Note: the PDK is modified. The flow below ran on IHP SG13G2 with a modified .lib file, in which the cells' delays, pin capacitances and power were randomly rescaled. The results are therefore not those of the original IHP SG13G2. The other PDK files (.lef, .gds, wire RC) are unchanged.

==> src/rtl/dcache_ctrl_if.sv <==
// Bus bundle for dcache_ctrl: CPU MEM-stage port and data-memory port.
//
// Handshake semantics:
//   CPU side: the pipeline raises cpu_ren or cpu_we with cpu_addr/cpu_din
//   and holds them unchanged while cpu_stall=1.  The access retires on the
//   first rising edge where cpu_stall=0.  Load data on cpu_dout is valid
//   in that same cycle.
//   Memory side: the controller raises mem_ren or mem_we from a register
//   and holds it, along with mem_addr and mem_dout, until it samples
//   mem_ack=1.  mem_ack is a one-cycle pulse, and mem_din is valid in
//   that same cycle.  The request drops on that edge, so at least one
//   request-free cycle follows every ack.
interface dcache_ctrl_if;
   logic        cpu_ren;
   logic        cpu_we;
   logic [31:0] cpu_addr;
   logic [31:0] cpu_din;
   logic [31:0] cpu_dout;
   logic        cpu_stall;
   logic        mem_ren;
   logic        mem_we;
   logic        mem_cs;
   logic [31:0] mem_addr;
   logic [31:0] mem_dout;
   logic [31:0] mem_din;
   logic        mem_ack;

   // Cache controller side
   modport master (
      input  cpu_ren, cpu_we, cpu_addr, cpu_din,
      output cpu_dout, cpu_stall,
      output mem_ren, mem_we, mem_cs, mem_addr, mem_dout,
      input  mem_din, mem_ack
   );

   // Pipeline / memory side
   modport slave (
      output cpu_ren, cpu_we, cpu_addr, cpu_din,
      input  cpu_dout, cpu_stall,
      input  mem_ren, mem_we, mem_cs, mem_addr, mem_dout,
      output mem_din, mem_ack
   );
endinterface

==> src/rtl/dcache_ctrl.sv <==
// dcache_ctrl: direct-mapped, one-word-per-line data cache.
// The cache is write-through and does not allocate on a write miss.
// Read hits add no cycles.  Misses and stores stall the CPU while a
// registered request to the multi-cycle memory is in flight.
// Optional macro DCACHE_STATS_EN adds the hit_cnt and miss_cnt counters.
module dcache_ctrl #(
   parameter int INDEX_WIDTH = 3,
   parameter int TAG_WIDTH   = 32 - INDEX_WIDTH
) (
   input  logic               clk,
   input  logic               rst,
   dcache_ctrl_if.master      bus,
   output logic [1:0]         state_dbg
`ifdef DCACHE_STATS_EN
   ,
   output logic [31:0]        hit_cnt,
   output logic [31:0]        miss_cnt
`endif
);

   localparam int LINES = 2 ** INDEX_WIDTH;

   typedef enum logic [1:0] {
      S_IDLE  = 2'd0,
      S_FILL  = 2'd1,
      S_WRITE = 2'd2,
      S_DONE  = 2'd3
   } state_t;

   state_t                 state_q, state_d;

   logic [LINES-1:0]       valid_q;
   logic [TAG_WIDTH-1:0]   tag_q  [LINES];
   logic [31:0]            data_q [LINES];

   logic                   mem_ren_q, mem_we_q;
   logic [31:0]            mem_addr_q, mem_dout_q;

   logic [INDEX_WIDTH-1:0] cpu_idx, mem_idx;
   logic [TAG_WIDTH-1:0]   cpu_tag, mem_tag;
   logic                   hit, mem_line_hit;
   logic                   start_wr, start_rd, fill_done, write_done;
   logic                   stall;

   assign cpu_idx = bus.cpu_addr[INDEX_WIDTH-1:0];
   assign cpu_tag = bus.cpu_addr[31:INDEX_WIDTH];
   assign mem_idx = mem_addr_q[INDEX_WIDTH-1:0];
   assign mem_tag = mem_addr_q[31:INDEX_WIDTH];

   assign hit          = valid_q[cpu_idx] && (tag_q[cpu_idx] == cpu_tag);
   assign mem_line_hit = valid_q[mem_idx] && (tag_q[mem_idx] == mem_tag);

   // Next-state and stall decode; a store takes priority over a load
   always_comb begin
      state_d    = state_q;
      stall      = 1'b0;
      start_wr   = 1'b0;
      start_rd   = 1'b0;
      fill_done  = 1'b0;
      write_done = 1'b0;
      case (state_q)
         S_IDLE: begin
            if (bus.cpu_we) begin
               state_d  = S_WRITE;
               stall    = 1'b1;
               start_wr = 1'b1;
            end else if (bus.cpu_ren && !hit) begin
               state_d  = S_FILL;
               stall    = 1'b1;
               start_rd = 1'b1;
            end
         end
         S_FILL: begin
            stall = 1'b1;
            if (bus.mem_ack) begin
               state_d   = S_IDLE;
               fill_done = !rst;
            end
         end
         S_WRITE: begin
            stall = 1'b1;
            if (bus.mem_ack) begin
               state_d    = S_DONE;
               write_done = !rst;
            end
         end
         S_DONE: begin
            // Retire the store for one cycle so the held cpu_we is not re-issued.
            state_d = S_IDLE;
         end
         default: state_d = S_IDLE;
      endcase
   end

   // State register and memory request registers
   always_ff @(posedge clk) begin
      if (rst) begin
         state_q    <= S_IDLE;
         mem_ren_q  <= 1'b0;
         mem_we_q   <= 1'b0;
         mem_addr_q <= '0;
         mem_dout_q <= '0;
      end else begin
         state_q <= state_d;
         if (start_wr) begin
            mem_we_q   <= 1'b1;
            mem_addr_q <= bus.cpu_addr;
            mem_dout_q <= bus.cpu_din;
         end else if (start_rd) begin
            mem_ren_q  <= 1'b1;
            mem_addr_q <= bus.cpu_addr;
         end
         if (fill_done)  mem_ren_q <= 1'b0;
         if (write_done) mem_we_q  <= 1'b0;
      end
   end

   // Valid bits: cleared by reset, set by a completed fill
   always_ff @(posedge clk) begin
      if (rst) begin
         valid_q <= '0;
      end else if (fill_done) begin
         valid_q[mem_idx] <= 1'b1;
      end
   end

   // Tag/data arrays: a fill overwrites the line; a store updates the line only on a hit
   always_ff @(posedge clk) begin
      if (fill_done) begin
         data_q[mem_idx] <= bus.mem_din;
         tag_q[mem_idx]  <= mem_tag;
      end else if (write_done && mem_line_hit) begin
         data_q[mem_idx] <= mem_dout_q;
      end
   end

`ifdef DCACHE_STATS_EN
   // Hit/miss statistics counters, wrapping at 2**32
   always_ff @(posedge clk) begin
      if (rst) begin
         hit_cnt  <= '0;
         miss_cnt <= '0;
      end else begin
         if (state_q == S_IDLE && bus.cpu_ren && hit && !bus.cpu_we) hit_cnt <= hit_cnt + 32'd1;
         if (start_rd) miss_cnt <= miss_cnt + 32'd1;
      end
   end
`else
   // Statistics counters are not built in this configuration.
`endif

   assign bus.cpu_stall = stall;
   assign bus.cpu_dout  = hit ? data_q[cpu_idx] : 32'd0;
   assign bus.mem_ren   = mem_ren_q;
   assign bus.mem_we    = mem_we_q;
   assign bus.mem_cs    = mem_ren_q | mem_we_q;
   assign bus.mem_addr  = mem_addr_q;
   assign bus.mem_dout  = mem_dout_q;
   assign state_dbg     = state_q;

endmodule

==> src/flat_wrapper.sv <==
// flat-port wrapper written by rule: the top's interface ports become plain ports
module dcache_ctrl_flat 
#(
   parameter int INDEX_WIDTH = 3,
   parameter int TAG_WIDTH   = 32 - INDEX_WIDTH
)
  (clk, rst, state_dbg, bus_cpu_ren, bus_cpu_we, bus_cpu_addr, bus_cpu_din, bus_cpu_dout, bus_cpu_stall, bus_mem_ren, bus_mem_we, bus_mem_cs, bus_mem_addr, bus_mem_dout, bus_mem_din, bus_mem_ack);
  dcache_ctrl_if bus_i ();
  input  logic clk;
  input  logic rst;
  output logic [1:0] state_dbg;
  input wire logic [$bits(bus_i.cpu_ren)-1:0] bus_cpu_ren;
  input wire logic [$bits(bus_i.cpu_we)-1:0] bus_cpu_we;
  input wire logic [$bits(bus_i.cpu_addr)-1:0] bus_cpu_addr;
  input wire logic [$bits(bus_i.cpu_din)-1:0] bus_cpu_din;
  output wire logic [$bits(bus_i.cpu_dout)-1:0] bus_cpu_dout;
  output wire logic [$bits(bus_i.cpu_stall)-1:0] bus_cpu_stall;
  output wire logic [$bits(bus_i.mem_ren)-1:0] bus_mem_ren;
  output wire logic [$bits(bus_i.mem_we)-1:0] bus_mem_we;
  output wire logic [$bits(bus_i.mem_cs)-1:0] bus_mem_cs;
  output wire logic [$bits(bus_i.mem_addr)-1:0] bus_mem_addr;
  output wire logic [$bits(bus_i.mem_dout)-1:0] bus_mem_dout;
  input wire logic [$bits(bus_i.mem_din)-1:0] bus_mem_din;
  input wire logic [$bits(bus_i.mem_ack)-1:0] bus_mem_ack;
  assign bus_i.cpu_ren = bus_cpu_ren;
  assign bus_i.cpu_we = bus_cpu_we;
  assign bus_i.cpu_addr = bus_cpu_addr;
  assign bus_i.cpu_din = bus_cpu_din;
  assign bus_cpu_dout = bus_i.cpu_dout;
  assign bus_cpu_stall = bus_i.cpu_stall;
  assign bus_mem_ren = bus_i.mem_ren;
  assign bus_mem_we = bus_i.mem_we;
  assign bus_mem_cs = bus_i.mem_cs;
  assign bus_mem_addr = bus_i.mem_addr;
  assign bus_mem_dout = bus_i.mem_dout;
  assign bus_i.mem_din = bus_mem_din;
  assign bus_i.mem_ack = bus_mem_ack;
  dcache_ctrl #(.INDEX_WIDTH(INDEX_WIDTH), .TAG_WIDTH(TAG_WIDTH)) u_core (.clk(clk), .rst(rst), .bus(bus_i), .state_dbg(state_dbg));
endmodule
==> config.mk <==
export PLATFORM = ihp-sg13g2
export DESIGN_NAME = dcache_ctrl_flat
export DESIGN_NICKNAME = d
export VERILOG_FILES = /design/src/rtl/dcache_ctrl_if.sv /design/src/rtl/dcache_ctrl.sv /design/src/flat_wrapper.sv
export SDC_FILE = /design/constraint.sdc
export NUM_CORES = 1
export LEC_CHECK = 0
export ABC_AREA = 1
export BUFFER_PORTS_ARGS = -buffer_cell sg13g2_buf_2
export CAP_MARGIN = 20
export CORE_ASPECT_RATIO = 1.2
export CORE_UTILIZATION = 50
export CTS_BUF_LIST = sg13g2_buf_4 sg13g2_buf_8
export CTS_CLUSTER_SIZE = 4
export DETAILED_ROUTE_END_ITERATION = 10
export LIB_FILES = /design/modified/sg13g2_stdcell_typ_1p20V_25C.lib
export PLACE_DENSITY_LB_ADDON = 0.3
export SLEW_MARGIN = 20
export SYNTH_ARGS = -nofsm -noshare
export SYNTH_HDL_FRONTEND = slang
export SYNTH_SLANG_ARGS = --single-unit
==> constraint.sdc <==
create_clock -name clk -period 2.8 [get_ports clk]
set_clock_uncertainty 0.15 [all_clocks]
set_input_delay 0.14 -clock clk [delete_from_list [all_inputs] [get_ports clk]]
set_output_delay 0.14 -clock clk [all_outputs]
set_load 0.02 [all_outputs]
==> ihp-sg13g2_excerpts/config.mk <==
# Excerpt of ihp-sg13g2/config.mk
# A value set with ?= is a default, which the design's own settings replace.
export DONT_USE_CELLS += \
sg13g2_lgcp_1 \
sg13g2_sighold \
sg13g2_slgcp_1 \
sg13g2_dfrbp_2
export MIN_ROUTING_LAYER    ?= Metal2
export MAX_ROUTING_LAYER    ?= Metal5
==> ihp-sg13g2_excerpts/tech.lef <==
# Excerpt of ihp-sg13g2/lef/sg13g2_tech.lef
LAYER Metal1
  TYPE ROUTING ;
  DIRECTION HORIZONTAL ;
  PITCH 0.42 ;
  WIDTH 0.16 ;
END Metal1
LAYER Metal2
  TYPE ROUTING ;
  DIRECTION VERTICAL ;
  PITCH 0.48 ;
  WIDTH 0.20 ;
END Metal2
LAYER Metal3
  TYPE ROUTING ;
  DIRECTION HORIZONTAL ;
  PITCH 0.42 ;
  WIDTH 0.20 ;
END Metal3
LAYER Metal4
  TYPE ROUTING ;
  DIRECTION VERTICAL ;
  PITCH 0.48 ;
  WIDTH 0.20 ;
END Metal4
LAYER Metal5
  TYPE ROUTING ;
  DIRECTION HORIZONTAL ;
  PITCH 0.42 ;
  WIDTH 0.20 ;
END Metal5
# Excerpt of ihp-sg13g2/lef/sg13g2_stdcell.lef
SITE CoreSite
  CLASS CORE ;
  SIZE 0.48 BY 3.78 ;
END CoreSite
==> ihp-sg13g2_excerpts/setRC.tcl <==
# Excerpt of ihp-sg13g2/setRC.tcl
# Resistance in kohm and capacitance in pF, per um of wire. Final timing uses extracted values instead.
set_layer_rc -layer Metal2 -resistance 2.53519E-03 -capacitance 1.69121E-04
set_layer_rc -layer Metal3 -resistance 1.54329E-03 -capacitance 1.82832E-04
set_layer_rc -layer Metal4 -resistance 6.31424E-04 -capacitance 1.66454E-04
set_layer_rc -layer Metal5 -resistance 6.84051E-04 -capacitance 8.57431E-05
set_wire_rc -signal -resistance 2.07259E-03 -capacitance 1.73072E-04
set_wire_rc -clock -resistance 2.48603E-03 -capacitance 1.44812E-04
==> ihp-sg13g2_excerpts/modified/cells.lib <==
/* Modified .lib (not the original IHP SG13G2 values) */
/* Excerpt of the modified library that the flow read. It holds, for a selection of cell families,
   the type with the most total area after synthesis of run 1. Some cells of the worst setup path
   after synthesis of run 1 are included. Some of that path's arcs have their delay table, with only
   the index points near the path's slews and loads. Of an arc's conditions, only those that set its
   delay on the path are kept. The other tables are samples, cut to their first index points.
   Everything else is left out. */
/* /design/modified/sg13g2_stdcell_typ_1p20V_25C.lib (modified) */
library (sg13g2_stdcell_typ_1p20V_25C) {
  delay_model : table_lookup;
  capacitive_load_unit (1,pf);
  leakage_power_unit : "1pW";
  time_unit : "1ns";
  voltage_unit : "1V";
  nom_voltage : 1.2;
  power_lut_template (POWER_7x7ds1) {
    variable_1 : input_transition_time;
    variable_2 : total_output_net_capacitance;
  }
  lu_table_template (TIMING_DELAY_7x7ds1) {
    variable_1 : input_net_transition;
    variable_2 : total_output_net_capacitance;
  }
  power_lut_template (passive_POWER_7x1ds1) {
    variable_1 : input_transition_time;
  }
  cell (sg13g2_a21oi_1) {
    area : 9.072;
    cell_leakage_power : 174.005;
    pin (Y) {
      direction : "output";
      function : "!((A1*A2)+B1)";
      timing () {
        related_pin : "A1";
        timing_sense : negative_unate;
        timing_type : combinational;
        cell_rise (TIMING_DELAY_7x7ds1) {
          index_1 ("0.0186, 0.0966");
          index_2 ("0.001, 0.0234, 0.039");
          values ( \
            "0.0614524, 0.234101, 0.352044", \
            "0.0951686, 0.276622, 0.395121" \
          );
        }
      }
    }
    pin (A1) {
      direction : "input";
      capacitance : 0.00268239;
    }
    pin (A2) {
      direction : "input";
      capacitance : 0.00271405;
    }
    pin (B1) {
      direction : "input";
      capacitance : 0.00256168;
    }
  }
  cell (sg13g2_and3_1) {
    area : 12.7008;
    cell_leakage_power : 167.195;
    pin (X) {
      direction : "output";
      function : "(A*B*C)";
      timing () {
        related_pin : "A";
        timing_sense : positive_unate;
        timing_type : combinational;
        cell_rise (TIMING_DELAY_7x7ds1) {
          index_1 ("0.0186, 0.0966");
          index_2 ("0.001, 0.0234, 0.039");
          values ( \
            "0.0836074, 0.153922, 0.194808", \
            "0.113181, 0.183971, 0.225124" \
          );
        }
      }
    }
    pin (A) {
      direction : "input";
      capacitance : 0.00225679;
    }
    pin (B) {
      direction : "input";
      capacitance : 0.00223782;
    }
    pin (C) {
      direction : "input";
      capacitance : 0.00224501;
    }
  }
  cell (sg13g2_buf_4) {
    area : 14.5152;
    cell_leakage_power : 374.463;
    pin (X) {
      direction : "output";
      function : "A";
      timing () {
        related_pin : "A";
        timing_sense : positive_unate;
        timing_type : combinational;
        cell_fall (TIMING_DELAY_7x7ds1) {
          index_1 ("0.0186, 0.0966");
          index_2 ("0.001, 0.0936");
          values ( \
            "0.0493312, 0.10005", \
            "0.0788776, 0.130393" \
          );
        }
      }
    }
    pin (A) {
      direction : "input";
      capacitance : 0.00385024;
    }
  }
  cell (sg13g2_dfrbpq_1) {
    area : 48.9888;
    cell_leakage_power : 433.939;
    pin (Q) {
      direction : "output";
      function : "IQ";
      timing () {
        related_pin : "CLK";
        timing_sense : non_unate;
        timing_type : rising_edge;
        cell_rise (TIMING_DELAY_7x7ds1) {
          index_1 ("0.0186, 0.0966, 0.174");
          index_2 ("0.001, 0.0234, 0.039");
          values ( \
            "0.107855, 0.152874, 0.182762", \
            "0.133779, 0.179194, 0.209162", \
            "0.151491, 0.196822, 0.226783" \
          );
        }
      }
    }
    pin (CLK) {
      direction : "input";
      capacitance : 0.00265889;
      internal_power () {
        rise_power (passive_POWER_7x1ds1) {
          index_1 ("0.0186, 0.0966");
          values ( \
            "0.0125934, 0.012153" \
          );
        }
      }
    }
    pin (D) {
      direction : "input";
      capacitance : 0.00136284;
    }
    pin (RESET_B) {
      direction : "input";
      capacitance : 0.00488319;
    }
    ff (IQ,IQN) {
      clear : "RESET_B'";
      clocked_on : "CLK";
      next_state : "D";
    }
  }
  cell (sg13g2_inv_1) {
    area : 5.4432;
    cell_leakage_power : 88.8345;
    pin (Y) {
      direction : "output";
      function : "!(A)";
    }
    pin (A) {
      direction : "input";
      capacitance : 0.00341227;
    }
  }
  cell (sg13g2_inv_8) {
    area : 18.144;
    pin (Y) {
      direction : "output";
      function : "!(A)";
      timing () {
        related_pin : "A";
        timing_sense : negative_unate;
        timing_type : combinational;
        cell_fall (TIMING_DELAY_7x7ds1) {
          index_1 ("0.0186, 0.0966");
          index_2 ("0.001, 0.1872");
          values ( \
            "0.014184, 0.0643598", \
            "0.0276655, 0.104919" \
          );
        }
      }
    }
    pin (A) {
      direction : "input";
      capacitance : 0.0267163;
    }
  }
  cell (sg13g2_mux2_1) {
    area : 18.144;
    cell_leakage_power : 194.608;
    pin (X) {
      direction : "output";
      function : "(!S*A0)+(S*A1)";
      timing () {
        related_pin : "A0";
        timing_sense : positive_unate;
        timing_type : combinational;
        cell_rise (TIMING_DELAY_7x7ds1) {
          index_1 ("0.0186, 0.0966, 0.174");
          index_2 ("0.001, 0.0234");
          values ( \
            "0.0785401, 0.148746", \
            "0.113845, 0.184382", \
            "0.13787, 0.209294" \
          );
        }
      }
    }
    pin (A0) {
      direction : "input";
      capacitance : 0.00275274;
    }
    pin (A1) {
      direction : "input";
      capacitance : 0.00285576;
    }
    pin (S) {
      direction : "input";
      capacitance : 0.00499981;
    }
  }
  cell (sg13g2_nand2_1) {
    area : 7.2576;
    cell_leakage_power : 102.369;
    pin (Y) {
      direction : "output";
      function : "!(A*B)";
      timing () {
        related_pin : "B";
        timing_sense : negative_unate;
        timing_type : combinational;
        cell_rise (TIMING_DELAY_7x7ds1) {
          index_1 ("0.0186, 0.0966");
          index_2 ("0.001, 0.0234");
          values ( \
            "0.0323045, 0.110089", \
            "0.0637287, 0.162837" \
          );
        }
      }
      internal_power () {
        related_pin : "B";
        rise_power (POWER_7x7ds1) {
          index_1 ("0.0186, 0.0966");
          index_2 ("0.001, 0.0234, 0.039");
          values ( \
            "0.00297313, 0.00319801, 0.00316039", \
            "0.00274062, 0.00299052, 0.00299844" \
          );
        }
      }
    }
    pin (A) {
      direction : "input";
      capacitance : 0.00323224;
    }
    pin (B) {
      direction : "input";
      capacitance : 0.00333549;
    }
  }
  cell (sg13g2_nor2_1) {
    area : 7.2576;
    cell_leakage_power : 87.8989;
    pin (Y) {
      direction : "output";
      function : "!(A+B)";
    }
    pin (A) {
      direction : "input";
      capacitance : 0.00395288;
    }
    pin (B) {
      direction : "input";
      capacitance : 0.00379478;
    }
  }
  cell (sg13g2_nor2_2) {
    area : 10.8864;
    pin (Y) {
      direction : "output";
      function : "!(A+B)";
      timing () {
        related_pin : "A";
        timing_sense : negative_unate;
        timing_type : combinational;
        cell_rise (TIMING_DELAY_7x7ds1) {
          index_1 ("0.0186, 0.0966");
          index_2 ("0.001, 0.0234, 0.039");
          values ( \
            "0.0413643, 0.111513, 0.159138", \
            "0.0658645, 0.143743, 0.192204" \
          );
        }
      }
    }
    pin (A) {
      direction : "input";
      capacitance : 0.00754432;
    }
    pin (B) {
      direction : "input";
      capacitance : 0.00728562;
    }
  }
  cell (sg13g2_o21ai_1) {
    area : 9.072;
    cell_leakage_power : 131.706;
    pin (Y) {
      direction : "output";
      function : "!((A1+A2)*B1)";
      timing () {
        related_pin : "A2";
        timing_sense : negative_unate;
        timing_type : combinational;
        cell_rise (TIMING_DELAY_7x7ds1) {
          index_1 ("0.0186, 0.0966");
          index_2 ("0.001, 0.0234");
          values ( \
            "0.068426, 0.253146", \
            "0.10284, 0.294831" \
          );
        }
      }
      internal_power () {
        related_pin : "B1";
        rise_power (POWER_7x7ds1) {
          index_1 ("0.0186, 0.0966");
          index_2 ("0.001, 0.0234, 0.039");
          values ( \
            "0.00148448, 0.00193465, 0.00192797", \
            "0.00135005, 0.00172776, 0.00176192" \
          );
        }
      }
    }
    pin (A1) {
      direction : "input";
      capacitance : 0.00387728;
    }
    pin (A2) {
      direction : "input";
      capacitance : 0.00384169;
    }
    pin (B1) {
      direction : "input";
      capacitance : 0.00369107;
    }
  }
  cell (sg13g2_or3_1) {
    area : 12.7008;
    cell_leakage_power : 199.954;
    pin (X) {
      direction : "output";
      function : "(A+B+C)";
      timing () {
        related_pin : "A";
        timing_sense : positive_unate;
        timing_type : combinational;
        cell_rise (TIMING_DELAY_7x7ds1) {
          index_1 ("0.0186, 0.0966, 0.174");
          index_2 ("0.001, 0.0234");
          values ( \
            "0.065202, 0.133519", \
            "0.106496, 0.175212", \
            "0.134571, 0.20439" \
          );
        }
      }
    }
    pin (A) {
      direction : "input";
      capacitance : 0.00300931;
    }
    pin (B) {
      direction : "input";
      capacitance : 0.00293205;
    }
    pin (C) {
      direction : "input";
      capacitance : 0.00278757;
    }
  }
  cell (sg13g2_tiehi) {
    area : 7.2576;
    cell_leakage_power : 74.3246;
    pin (L_HI) {
      direction : "output";
      function : "1";
    }
  }
  cell (sg13g2_xnor2_1) {
    area : 14.5152;
    cell_leakage_power : 317.47;
    pin (Y) {
      direction : "output";
      function : "!(A^B)";
      timing () {
        related_pin : "B";
        timing_sense : positive_unate;
        timing_type : combinational;
        when : "A";
        cell_rise (TIMING_DELAY_7x7ds1) {
          index_1 ("0.0186, 0.0966");
          index_2 ("0.001, 0.0234");
          values ( \
            "0.0884935, 0.175365", \
            "0.13043, 0.219261" \
          );
        }
      }
    }
    pin (A) {
      direction : "input";
      capacitance : 0.00730833;
    }
    pin (B) {
      direction : "input";
      capacitance : 0.0066148;
    }
  }
}
(results with the modified .lib)
-- Yosys cells after proc, flatten, opt, wreduce, memory -nomap -nowiden
Memories as Yosys holds them, arrays and structs flattened. A register that Yosys moved wholly into a read port is not among the register bits.
Cells that the tools add are included.
- $add $sub $neg: 0
- multipliers: 0
- divide/modulo/power cells: 0
- order comparisons: 3
- equal/unequal tests: 8
- shift operators: 0
- multiplexer cells: 32
- bitwise operators: 4
- reductions and logical operators: 14
- operators with widths (kind ; count):
    32-bit 2-to-1 mux ; 4
    29-bit == test ; 2
    1-bit 2-to-1 mux ; 17
    3-bit by 4-bit < comparator with 1-bit output (second input constant) ; 2
    2-bit 2-to-1 mux ; 4
    8-bit bitwise OR ; 1
    2-bit case mux with 4 select lines ; 1
    1-bit binary-select mux with 3-bit select ; 2
    3-bit 2-to-1 mux ; 2
    2-bit OR reduction ; 3
    1-bit logical AND ; 5
    2-bit == test (second input constant) ; 2
    2-bit != test (second input constant) ; 2
    1-bit demux with 3-bit select ; 1
    3-bit by 1-bit greater-or-equal comparator with 1-bit output (second input constant) ; 1
    3-bit by 2-bit != test with 1-bit output (second input constant) ; 1
    3-bit AND reduction ; 1
    2-bit by 1-bit == test with 1-bit output (second input constant) ; 1
    1-bit logical NOT ; 2
    2-bit logical NOT ; 1
    1-bit bitwise OR ; 2
    1-bit case mux with 2 select lines ; 1
    2-bit AND reduction ; 1
    2-bit nonzero test ; 1
    1-bit NOT ; 1
- flip-flop bits (word level): 76
- latch bits: 0
- bits in writable memories: 488
- ROM bits: 0
- bits of input ports: 101
- output and inout port bits: 102
- word-level logic and storage cells: 69
- memories kept: 2
- memory list (memory ; depth ; width ; read ports ; clocked after Yosys merged registers in ; wr ports ; RTL line ; text):
    u_core.data_q ; 8 ; 32 ; 1 ; 0 ; 1 ; dcache_ctrl.sv:34 ; logic [31:0] data_q [LINES];
    u_core.tag_q ; 8 ; 29 ; 2 ; 1 ; 1 ; dcache_ctrl.sv:33 ; logic [TAG_WIDTH-1:0] tag_q [LINES];

-- Longest topological paths before layout
Gate-level depths: netlist of run 1.
- word-level depth: 12
- mapped depth: 24
- depth with buffers taken out: 18

-- Least setup slack after synthesis of run 1
OpenSTA, ideal clock, no wires.
- path type: reg-to-reg
- start point: reg (tool-made name)
- end point: mem u_core.data_q[7][21]
- library setup time: 0.083 ns
- arrival time: 1.738 ns
- path slack: 0.829 ns
- stages on the path, launching flop included: 23
- cells stage by stage: dfrbpq_1 buf_8 inv_8 buf_16 buf_16 buf_8 o21ai_1 nand3_1 nand2_1 xnor2_1 nand2_1 nor2_2 nand2_2 nor2_2 nand2_2 buf_4 nand2_2 buf_8 nand2_2 buf_8 buf_8 nand2_2 nand2_2
- RTL lines (item ; RTL line):
    end, declared ; dcache_ctrl.sv:34

-- Worst setup path in the final report of run 1
- start point: in bus_cpu_addr[2]
- end point: out bus_cpu_dout[5]
- longest elaborated chain between the ends: 4
- elaborated cells between the ends (all ways): 7
- classes of those cells: 1 x eq/ne; 3 x mux; 1 x reduce/logical; 2 x memory
- RTL lines (item ; RTL line ; text):
    start, declared ; flat_wrapper.sv:14 ; input wire logic [$bits(bus_i.cpu_addr)-1:0] bus_cpu_addr;
    memory 8 x 29 bit or 1-bit binary-select mux with 3-bit select (tied branches) ; - ;
    29-bit == test or 1-bit 2-to-1 mux (tied branches) ; dcache_ctrl.sv:50 ; assign hit = valid_q[cpu_idx] && (tag_q[cpu_idx] == cpu_tag);
    1-bit logical AND ; dcache_ctrl.sv:50 ;
    32-bit 2-to-1 mux * ; dcache_ctrl.sv:153 ; assign bus.cpu_dout = hit ? data_q[cpu_idx] : 32'd0;
    end, declared ; flat_wrapper.sv:16 ; output wire logic [$bits(bus_i.cpu_dout)-1:0] bus_cpu_dout;
Every way passes the cells marked *; elsewhere a longest branch is shown, timed or not. The select of a mux whose other input is x is not followed.

-- The excerpt's cells in the synthesized netlist of run 1
- instances and area (cell ; count ; area (µm²)):
    dfrbpq_1 ; 567 ; 27776.6
    nand2_1 ; 908 ; 6589.9
    o21ai_1 ; 442 ; 4009.8
    a21oi_1 ; 358 ; 3247.8
    nor2_1 ; 395 ; 2866.8
    inv_1 ; 389 ; 2117.4
    buf_4 ; 101 ; 1466.0
    and3_1 ; 61 ; 774.7
    xnor2_1 ; 8 ; 116.1
    nor2_2 ; 9 ; 98.0
    inv_8 ; 2 ; 36.3
    mux2_1 ; 1 ; 18.1
    or3_1 ; 1 ; 12.7
    tiehi ; 1 ; 7.3
    other types (20) ; 1103 ; 11900.5
    total ; 4346 ; 61038.1

-- Slew, load and delay along the worst setup path after synthesis of run 1
OpenSTA, ideal clock, no wires.
- path type: reg-to-reg
- launch clock arrival: 0.0000 ns
- arcs (cell ; timing arc ; transitions ; input transition (ns) ; output load (pF) ; cell delay (ns)):
    dfrbpq_1 ; CLK->Q ; rise->rise ; 0.0000 ; 0.0091 ; 0.1178
    buf_8 ; A->X ; rise->rise ; 0.0332 ; 0.0574 ; 0.0672
    inv_8 ; A->Y ; rise->fall ; 0.0333 ; 0.0349 ; 0.0268
    buf_16 ; A->X ; fall->fall ; 0.0196 ; 0.0591 ; 0.0584
    buf_16 ; A->X ; fall->fall ; 0.0213 ; 0.0348 ; 0.0556
    buf_8 ; A->X ; fall->fall ; 0.0178 ; 0.0363 ; 0.0593
    o21ai_1 ; A2->Y ; fall->rise ; 0.0229 ; 0.0035 ; 0.0908
    nand3_1 ; C->Y ; rise->fall ; 0.0841 ; 0.0032 ; 0.1129
    nand2_1 ; B->Y ; fall->rise ; 0.0758 ; 0.0066 ; 0.0789
    xnor2_1 ; B->Y ; rise->rise ; 0.0620 ; 0.0033 ; 0.1208
    nand2_1 ; A->Y ; rise->fall ; 0.0843 ; 0.0076 ; 0.0997
    nor2_2 ; A->Y ; fall->rise ; 0.0798 ; 0.0067 ; 0.0799
    nand2_2 ; B->Y ; rise->fall ; 0.0541 ; 0.0110 ; 0.0822
    nor2_2 ; A->Y ; fall->rise ; 0.0618 ; 0.0224 ; 0.1262
    nand2_2 ; A->Y ; rise->fall ; 0.1167 ; 0.0037 ; 0.0722
    buf_4 ; A->X ; fall->fall ; 0.0505 ; 0.0337 ; 0.0795
    nand2_2 ; A->Y ; fall->rise ; 0.0324 ; 0.0091 ; 0.0441
    buf_8 ; A->X ; rise->rise ; 0.0451 ; 0.0509 ; 0.0698
    nand2_2 ; A->Y ; rise->fall ; 0.0312 ; 0.0088 ; 0.0595
    buf_8 ; A->X ; fall->fall ; 0.0601 ; 0.0500 ; 0.0792
    buf_8 ; A->X ; fall->fall ; 0.0279 ; 0.0616 ; 0.0702
    nand2_2 ; A->Y ; fall->rise ; 0.0305 ; 0.0067 ; 0.0389
    nand2_2 ; B->Y ; rise->fall ; 0.0346 ; 0.0014 ; 0.0479
- arrival time: 1.7376 ns
- required time: 2.5666 ns
- path slack: 0.8290 ns

(results with the modified .lib)
==> results of run 1 <==
-- per-stage QoR --
step	cell area [um^2]	utilization, %	setup WS [ps]
2_1_floorplan	65100	-	829
3_3_place_gp	66900	55.6	36.6
3_5_place_dp	66900	55.6	7.47
4_1_cts	73000	60.7	23.4
5_1_grt	73400	61.0	-45.3
6_report	73400	61.0	83.8
-- tightest hold or removal path: stages --
cell     delay [ps]
buf_2            40
o21ai_1         180
a21oi_1         100
-- synthesized netlist by cell type, types with 31 or more instances --
cell type	number	area, um^2
nand2_2	337	3670
and3_1	61	775
nand2b_1	45	408
o21ai_1	442	4010
dfrbpq_1	567	27800
and2_1	31	281
nand3_1	228	2070
nor2_1	395	2870
nor2b_1	57	517
buf_2	40	363
a21oi_1	358	3250
nand2_1	908	6590
nor3_1	104	943
buf_8	62	1460
buf_4	101	1470
buf_1	144	1050
inv_1	389	2120
-- what timing repair did --
action	4_1_cts	5_1_grt
gates resized for setup	0	51
setup buffers	2	13
hold endpoints to repair	168	0
setup endpoints to repair	5	271
hold buffers	79	0
pin swaps	1	17
-- final cells by class --
class	instances	area, um^2	share of cell area (%)
tie	567	4120	5.61
clock buffer	205	4840	6.59
clock inverter	1	5.44	0.00742
multi-input combinational	3016	26200	35.7
sequential	567	27800	37.9
timing repair buffer	799	8240	11.2
inverter	401	2250	3.06
-- cells by family after synthesis --
logic type	after synthesis	synth area share [%]
buf+inv	762	11.8
flops	567	45.5
mux	1	0.0297
compound gates	809	12.1
xor+xnor	8	0.190
other cells	1	0.0119
simple gates	2198	30.4
-- how the worst min path moves through the flow --
stage | startpoint | end | slack [ps] | cells after the start
finish | bus_cpu_din[29] | u_core.bus.mem_dout[29]$_SDFFE_PP0P_ | 30 | 3
global route | bus_mem_din[12] | u_core.data_q[7][12]$_DFFE_PP_ | 2 | 6
CTS | bus_mem_din[12] | u_core.data_q[3][12]$_DFFE_PP_ | 0.8 | 6
detailed placement | u_core.bus.mem_dout[7]$_SDFFE_PP0P_ | u_core.bus.mem_dout[7]$_SDFFE_PP0P_ | 80 | 2
global placement | u_core.bus.mem_dout[23]$_SDFFE_PP0P_ | u_core.bus.mem_dout[23]$_SDFFE_PP0P_ | 80 | 2
floorplan | bus_mem_ack | u_core.bus.mem_we$_SDFFE_PP0P_ | 70 | 1
-- sequential cells by signal, indices dropped and copies added, names as in the netlist, named ones only --
register / flops
u_core.bus.mem_ren: 1
u_core.tag_q: 232
u_core.data_q: 256
u_core.state_dbg: 2
u_core.bus.mem_addr: 32
u_core.bus.mem_we: 1
u_core.bus.mem_dout: 32
u_core.valid_q: 8
-- layer usage --
metal,up-vias,global-route usage [%],share of wire (%)
Metal5,-,0,0.079
Metal4,11,0.397,5.8
Metal3,1127,20.1,43
Metal2,14500,32.4,51
Metal1,16100,-,-
-- report_power, final --
part | switching, uW | internal (uW)
clock | 2780 | 5960
combinational | 2400 | 1940
sequential | 857 | 14800
total | 6050 | 22700
==> flow_metrics.env, run 1 <==
export IMPL_grt_usage_pct=12.9
export IMPL_num_vias=31800
export IMPL_drc=0
export IMPL_route_metal3_wl_um=64800
export IMPL_r2r_slack_ps=150
export IMPL_root_buffer="buf_8"
export IMPL_diodes=0
export IMPL_final_common_cell="nand2_1"
export IMPL_setup_tns_ps=0
export IMPL_ys_ff_latch=567
export IMPL_mostFrequentLayoutCells="nand2_1 (905), tiehi (567), dfrbpq_1 (566), o21ai_1 (442), inv_1 (389)"
export IMPL_drive_gt1_share_pct=18.1
export IMPL_startpoint="bus_cpu_addr[2]"
export IMPL_grt_pass1_wl_um=223000
export IMPL_wl_metal4_um=8650
export IMPL_synth_area_um2=61000
export IMPL_rsz0062_at_grt="yes"
export IMPL_start_util_pct=50.7
export IMPL_critPathMostFrequentCell="buf_2"
export IMPL_hpwl_um=114000
export IMPL_worstPathBufferInverterCount=10
export IMPL_drt_iter0_drc=2062
export IMPL_cts_buffers_inserted=191
export IMPL_antenna_found_initial=1
export IMPL_grt_max_degree=17
export IMPL_hold_viol_final=0
export IMPL_io_pins=203
export IMPL_n_fill_cell=6481
export IMPL_synth_main_ff_cell="dfrbpq_1"
export IMPL_io_buffers=202
export IMPL_postRouteAntennaNets=0
export IMPL_viasPerCell=5.72
export IMPL_critPathSlowestCell="nor3_2"
export IMPL_row_count=100
export IMPL_fmax_mhz=368
export IMPL_die_h_um=418
export IMPL_tightest_slew_ps=605
export IMPL_synth_warnings=1
export IMPL_violations="max-fanout violations"
export IMPL_power_density_nw_per_um2=392
export IMPL_ys_seq_area_share_pct=45.5
export IMPL_endpoint_kind="output pin"
export IMPL_wl_per_cell_um=27.0
export IMPL_drv_fanout=1
export IMPL_fin_nets=5644
export IMPL_setup_violations=0
export IMPL_finalCritPeriodShare_pct=97.0
export IMPL_cp_depth=19
export IMPL_worstRegToRegCells=19
export IMPL_drt_pass1_iter_count=5
export IMPL_hold_path_class="input pin to flip-flop"
export IMPL_status="finished with violations"
export IMPL_stdcell_count=5556
export IMPL_crit_end="bus_cpu_dout[5]"
export IMPL_rr_endpoint="u_core.data_q[0][19]$_DFFE_PP_"
export IMPL_synth_cells=4346
export IMPL_leakage_uw=4.10
export IMPL_grt_pass1_vias=30600
export IMPL_required_ps=2510
export IMPL_route_layer_metal2_wl_um=76300
export IMPL_area_growth_pct=20.2
export IMPL_gp_routability_congestion=0.574
export IMPL_hold_ws_ps=27.6
export IMPL_p_total_uw=28800
export IMPL_wl_um=150000
export IMPL_tapCellCount=0
export IMPL_yosysUniqueCellTypes=34
export IMPL_path_delay_family="simple AND/OR/NAND/NOR gates"
export IMPL_cts_htree_levels=5
export IMPL_irDropWorstVdd_v=0.0381
export IMPL_cts_buffer_depth=4
export IMPL_fin_crit_ps=2720
export IMPL_path_class="input pin to output pin"
export IMPL_crit_chain="buf_2 > inv_4 > buf_2 > buf_2 > nor2_1 > nor3_1 > nor3_2 > o21ai_1 > buf_2 > nand2b_1 > nor3_1 > nand4_1 > nor3_2 > buf_8 > buf_8 > buf_8 > buf_4 > and3_1 > buf_2"
export IMPL_placed_cells=5256
export IMPL_slew_viol_final=0
export IMPL_grt_overflow=0
export IMPL_dieArea_um2=148000
export IMPL_synth_avg_cell_area_um2=14.0
export IMPL_path_max_fanout=8
export IMPL_cts_sinks=567
export IMPL_core_um2=120000
export IMPL_max_stage_delay_ps=250
export IMPL_cts_tree="built"
export IMPL_die_x_um=354
export IMPL_max_slew_margin_pct=75.9
export IMPL_cp_arrival_ps=2430
export IMPL_path_clk_slew_ps=20
export IMPL_cap_violations=0
export IMPL_start_kind="input pin"
export IMPL_clk_latency_ps=340
Note: power is estimated with default switching activity, not from simulation.
==> run 2: changes to the inputs <==
--- a/config.mk
+++ b/config.mk
@@ -15,6 +15,7 @@
 export DETAILED_ROUTE_END_ITERATION = 10
 export LIB_FILES = /design/modified/sg13g2_stdcell_typ_1p20V_25C.lib
 export PLACE_DENSITY_LB_ADDON = 0.3
+export SETUP_SLACK_MARGIN = 0.05
 export SLEW_MARGIN = 20
 export SYNTH_ARGS = -nofsm -noshare
 export SYNTH_HDL_FRONTEND = slang
==> constraint.sdc (replaced) <==
create_clock -name clk -period 3.3 [get_ports clk]
set_clock_uncertainty 0.15 [all_clocks]
set_input_delay 0.165 -clock clk [delete_from_list [all_inputs] [get_ports clk]]
set_output_delay 0.165 -clock clk [all_outputs]
set_load 0.02 [all_outputs]
(results with the modified .lib)
==> run 2 against run 1 <==
Flip-flop and latch count is the same; the run still ends with max-fanout violations unresolved; largest power group unchanged; design area shrank 2.6%; sequential power shrank 15%; global-route usage shrank 0.27 points; hold slack gained 16 ps.
==> flow_metrics.env, run 2 (synthesized netlist as in run 1, its figures left out) <==
export IMPL_power_frac_seq_pct=54.8
export IMPL_grt_pass1_vias=30000
export IMPL_violations="max-fanout violations"
export IMPL_die_x_um=354
export IMPL_required_ps=2980
export IMPL_largest_registers="u_core.data_q: 256 flops, u_core.tag_q: 232 flops"
export IMPL_viasPerCell=5.74
export IMPL_netSwitchingFraction_pct=20.9
export IMPL_area_growth_pct=17.1
export IMPL_placed_cells=5202
export IMPL_root_buffer="buf_8"
export IMPL_gp_routability_congestion=0.580
export IMPL_cap_violations=0
export IMPL_cts_buffer_depth=4
export IMPL_status="finished with violations"
export IMPL_fin_crit_ps=3110
export IMPL_combPwrFrac_pct=14.7
export IMPL_slew_viol_final=0
export IMPL_antenna_found_initial=0
export IMPL_clkPwrFrac_pct=30.5
export IMPL_power_density_nw_per_um2=339
export IMPL_stdcell_count=5493
export IMPL_drt_iter0_drc=1939
export IMPL_core_um2=120000
export IMPL_power_switching_uw=5080
export IMPL_cp_arrival_ps=2790
export IMPL_tightest_slew_ps=563
export IMPL_rsz0062_at_grt="yes"
export IMPL_hold_path_class="input pin to flip-flop"
export IMPL_path_max_fanout=8
export IMPL_die_h_um=418
export IMPL_crit_chain="buf_2 > buf_2 > buf_1 > buf_1 > buf_1 > nor2_1 > nor2_1 > o21ai_1 > and3_1 > o21ai_1 > nand2_1 > nor2_1 > nand2_1 > nor2_1 > nand2_2 > nand3_1 > buf_2 > nand3_1 > buf_2"
export IMPL_tapCellCount=0
export IMPL_wl_per_cell_um=26.9
export IMPL_endpoint_kind="output pin"
export IMPL_irDropWorstVdd_v=0.00813
export IMPL_path_clk_slew_ps=20
export IMPL_grt_util_metal4_pct=0.592
export IMPL_io_buffers=202
export IMPL_postRouteAntennaNets=0
export IMPL_wl_um=148000
export IMPL_worstPathBufferInverterCount=7
export IMPL_cts_tree="built"
export IMPL_mostFrequentLayoutCells="nand2_1 (904), dfrbpq_1 (567), tiehi (567), o21ai_1 (442), buf_1 (417)"
export IMPL_max_slew_margin_pct=77.5
export IMPL_final_common_cell="nand2_1"
export IMPL_cts_htree_levels=5
export IMPL_top_usage_layer="Metal2"
export IMPL_max_stage_delay_ps=270
export IMPL_largest_reg_flops=256
export IMPL_finalCritPeriodShare_pct=94.2
export IMPL_utilization_pct=59.4
export IMPL_grt_max_degree=17
export IMPL_hold_ws_ps=43.4
export IMPL_io_pins=203
export IMPL_grt_overflow=0
export IMPL_fin_nets=5581
export IMPL_grt_use_metal2_pct=31.4
export IMPL_p_int_uw=19200
export IMPL_top_register="u_core.data_q"
export IMPL_grt_pass1_wl_um=219000
export IMPL_hold_viol_final=0
export IMPL_p_total_uw=24300
export IMPL_setup_tns_ps=0
export IMPL_setup_violations=0
export IMPL_dieArea_um2=148000
export IMPL_critPathSlowestCell="o21ai_1"
export IMPL_path_class="input pin to output pin"
export IMPL_start_kind="input pin"
export IMPL_fmax_mhz=322
export IMPL_drv_fanout=1
export IMPL_grt_usage_pct=12.7
export IMPL_use_metal3_pct=19.8
export IMPL_clk_latency_ps=340
export IMPL_hpwl_um=114000
export IMPL_cts_buffers_inserted=191
export IMPL_cts_sinks=567
export IMPL_drive_gt1_share_pct=15.3
export IMPL_drt_pass1_iter_count=5
export IMPL_start_util_pct=50.7
export IMPL_drc=0
export IMPL_leakage_uw=4.20
export IMPL_num_vias=31500
export IMPL_diodes=0
export IMPL_path_delay_family="simple AND/OR/NAND/NOR gates"
export IMPL_row_count=100
[run 2: worst paths after layout]
path / from / end / slack [ps] / depth (start not counted)
setup / recovery: bus_cpu_addr[2] / bus_cpu_stall / 190 / 19
hold / removal: bus_cpu_din[29] / u_core.bus.mem_dout[29]$_SDFFE_PP0P_ / 40 / 3
setup reg to reg: flip-flop / u_core.data_q[7][7]$_DFFE_PP_ / 230 / 20
hold reg to reg: u_core.bus.mem_dout[21]$_SDFFE_PP0P_ / u_core.bus.mem_dout[21]$_SDFFE_PP0P_ / 90 / 2
[run 2: worst min-delay path: cells and delay by family]
family                 cells  cell delay, ps
AO/OA/AOI/OAI              2             280
buffers and inverters      1              40
[run 2: through the flow]
stage               instance area, um^2  setup WS, ps
floorplan                         65100          1330
global placement                  65400           102
detailed placement                65400          92.5
CTS                               71300          88.3
global route                      71500         -90.7
finish                            71500           192
[run 2: area by class of cell]
| cell class | instances | area (um^2) |
|---|---|---|
| fill | 6614 | 48800 |
| inverter | 401 | 2240 |
| tie | 567 | 4120 |
| sequential | 567 | 27800 |
| timing repair buffer | 736 | 6470 |
| multi-input combinational | 3016 | 26100 |
| clock buffer | 205 | 4840 |
| clock inverter | 1 | 5.44 |
[run 2: routing by layer]
| layer | wire length (um) | vias to the layer above |
|---|---|---|
| Metal1 | - | 15900 |
| Metal4 | 9620 | 9 |
| Metal5 | 75 | - |
| Metal3 | 63800 | 1244 |
| Metal2 | 74300 | 14300 |
[run 2: what timing repair did]
action,4_1_cts,5_1_grt
endpoints found under the hold margin,71,0
setup endpoints to repair,0,226
resized for setup,0,5
hold buffers,62,0
setup buffers,0,23
[run 2: power groups by stage]
stage	logic (uW)	registers [uW]	clock network (uW)
final	3560	13300	7400
after global routing	3910	13400	7740
after CTS	3510	13300	7410
after detailed placement	3440	13300	0
after global placement	3360	13300	0
after floorplan	2810	13100	0
==> run 3: changes to the inputs <==
--- a/config.mk
+++ b/config.mk
@@ -9,7 +9,7 @@
 export BUFFER_PORTS_ARGS = -buffer_cell sg13g2_buf_2
 export CAP_MARGIN = 20
 export CORE_ASPECT_RATIO = 1.2
-export CORE_UTILIZATION = 50
+export CORE_UTILIZATION = 60
 export CTS_BUF_LIST = sg13g2_buf_4 sg13g2_buf_8
 export CTS_CLUSTER_SIZE = 4
 export DETAILED_ROUTE_END_ITERATION = 10
(results with the modified .lib)
==> run 3 against run 2 <==
Die area fell by 15%; sequential share of layout area barely moved; maximum frequency rose by 1.7%; critical path depth did not move; global-route usage rose by 2.4 points; via count rose by 2.6%; the run still ends with max-fanout violations unresolved.
==> flow_metrics.env, run 3 (synthesized netlist as in run 1, its figures left out) <==
export IMPL_drv_fanout=1
export IMPL_start_util_pct=60.3
export IMPL_postRouteAntennaNets=0
export IMPL_hold_viol_final=0
export IMPL_drc=0
export IMPL_path_delay_family="simple AND/OR/NAND/NOR gates"
export IMPL_max_slew_margin_pct=72.0
export IMPL_largest_reg_flops=256
export IMPL_combPwrFrac_pct=14.8
export IMPL_mostFrequentLayoutCells="nand2_1 (896), dfrbpq_1 (567), tiehi (567), o21ai_1 (442), buf_1 (400)"
export IMPL_power_frac_seq_pct=54.7
export IMPL_fin_area_um2=71500
export IMPL_netSwitchingFraction_pct=21.0
export IMPL_power_density_nw_per_um2=339
export IMPL_dieArea_um2=125000
export IMPL_path_clk_slew_ps=20
export IMPL_die_h_um=384
export IMPL_io_buffers=202
export IMPL_min_from="bus_cpu_addr[14]"
export IMPL_cts_htree_levels=5
export IMPL_drive_gt1_share_pct=15.7
export IMPL_viasPerCell=5.89
export IMPL_status="finished with violations"
export IMPL_finalCritPeriodShare_pct=92.6
export IMPL_grt_pass1_wl_um=220000
export IMPL_fmax_mhz=327
export IMPL_worstPathBufferInverterCount=8
export IMPL_max_stage_delay_ps=260
export IMPL_cts_buffer_depth=4
export IMPL_area_growth_pct=17.2
export IMPL_cts_sinks=567
export IMPL_power_switching_uw=5090
export IMPL_wl_metal4_um=12600
export IMPL_fin_nets=5578
export IMPL_grt_overflow=0
export IMPL_final_common_cell="nand2_1"
export IMPL_cp_arrival_ps=2740
export IMPL_setup_tns_ps=0
export IMPL_tightest_slew_ps=701
export IMPL_wl_per_cell_um=26.8
export IMPL_antenna_found_initial=0
export IMPL_cts_buffers_inserted=191
export IMPL_grt_max_degree=17
export IMPL_endpoint_kind="output pin"
export IMPL_cap_violations=0
export IMPL_ff_latch_area_um2=27800
export IMPL_critPathSlowestCell="o21ai_1"
export IMPL_route_metal3_wl_um=62100
export IMPL_irDropWorstVdd_v=0.0139
export IMPL_hpwl_um=112000
export IMPL_drt_pass1_iter_count=5
export IMPL_row_count=92
export IMPL_largest_registers="u_core.data_q: 256 flops, u_core.tag_q: 232 flops"
export IMPL_tapCellCount=0
export IMPL_wl_um=147000
export IMPL_cts_tree="built"
export IMPL_slew_viol_final=0
export IMPL_core_um2=101000
export IMPL_stdcell_count=5490
export IMPL_clkPwrFrac_pct=30.4
export IMPL_critPathMostFrequentCell="buf_2"
export IMPL_placed_cells=5188
export IMPL_num_vias=32300
export IMPL_root_buffer="buf_8"
export IMPL_clk_latency_ps=340
export IMPL_leakage_uw=2.72
export IMPL_multi_input_comb_area_um2=26100
export IMPL_p_int_uw=19200
export IMPL_crit_chain="buf_2 > buf_2 > buf_2 > buf_1 > nor2_1 > nor2_1 > nand2_1 > nand2_1 > nor2_1 > o21ai_1 > nand3_1 > nor3_1 > nand4_1 > nor3_2 > buf_4 > buf_1 > buf_1 > and3_1 > buf_2"
export IMPL_path_class="input pin to output pin"
export IMPL_io_pins=203
export IMPL_gp_routability_congestion=0.583
export IMPL_path_max_fanout=8
export IMPL_setup_violations=0
export IMPL_start_kind="input pin"
export IMPL_n_fill_cell=4884
export IMPL_required_ps=2980
export IMPL_grt_pass1_vias=30200
export IMPL_die_x_um=326
export IMPL_diodes=0
export IMPL_drt_iter0_drc=2627
export IMPL_grt_usage_pct=15.0
export IMPL_top_register="u_core.data_q"
export IMPL_hold_path_class="input pin to flip-flop"
export IMPL_fin_crit_ps=3060
export IMPL_violations="max-fanout violations"
export IMPL_place_area_um2=65300
export IMPL_startpoint="bus_cpu_addr[2]"
export IMPL_rsz0062_at_grt="no"
export IMPL_route_layer_metal2_wl_um=72600
## run 3: cell count changes in the layout (fill, tap and decap cells not counted), sizes merged
cell / previous run / this run
buf: 879 / 875
dlygate4sd3: 62 / 63
## run 3: path summary, 6_finish.rpt
check                                                       endpoint  slack (ps)  depth (start not counted)
worst min-delay path            u_core.bus.mem_addr[14]$_SDFFE_PP0P_          40                          4
worst max register to register        u_core.data_q[7][28]$_DFFE_PP_         260                         21
worst min register to register  u_core.bus.mem_dout[19]$_SDFFE_PP0P_          90                          2
worst max-delay path                                 bus_cpu_dout[3]         240                         19
## run 3: layout make-up
class / count / area share [%]
clock buffers: 205 / 6.76
clock inverters: 1 / 0.00761
inverters: 401 / 3.14
multi-input cells: 3016 / 36.5
flip-flops and latches: 567 / 38.8
tie cells: 567 / 5.75
repair buffers: 733 / 9.07
## run 3: metrics by stage
step                      util, %  hold slack (ps)  total power [uW]  worst slack [ps]
after floorplan                 -             74.2             15900              1330
final                        70.7             40.5             24300               243
after global placement       64.6             77.8             16700              74.5
after detailed placement     64.6             82.0             16800              61.8
after CTS                    70.4             19.5             24200              69.9
after global routing         70.7             38.4             25000              52.8
## run 3: power by group through the flow
stage,combinational [uW],sequential [uW],clock [uW]
floorplan,2810,13100,0
detailed placement,3440,13300,0
finish,3600,13300,7390
global placement,3340,13300,0
global route,3940,13400,7710
CTS,3520,13300,7360
## run 3: timing repair
action / CTS / global route
endpoints found under the hold margin: 72 / 0
hold buffers: 63 / 0
setup endpoints to repair: 0 / 257
setup buffers: 0 / 33
resized for setup: 0 / 22
## run 3: metal layers
metal,vias up,part of all wire [%],GRT usage (%)
Metal2,14700,49,37.7
Metal4,15,8.5,1.23
Metal3,1672,42,22.7
Metal5,-,0.062,0
Metal1,15900,-,-
## run 3: worst min-delay path, delay by kind of cell
kind	cells	cell delay, ps
buffers and inverters	2	140
AND/OR/NAND/NOR	2	190
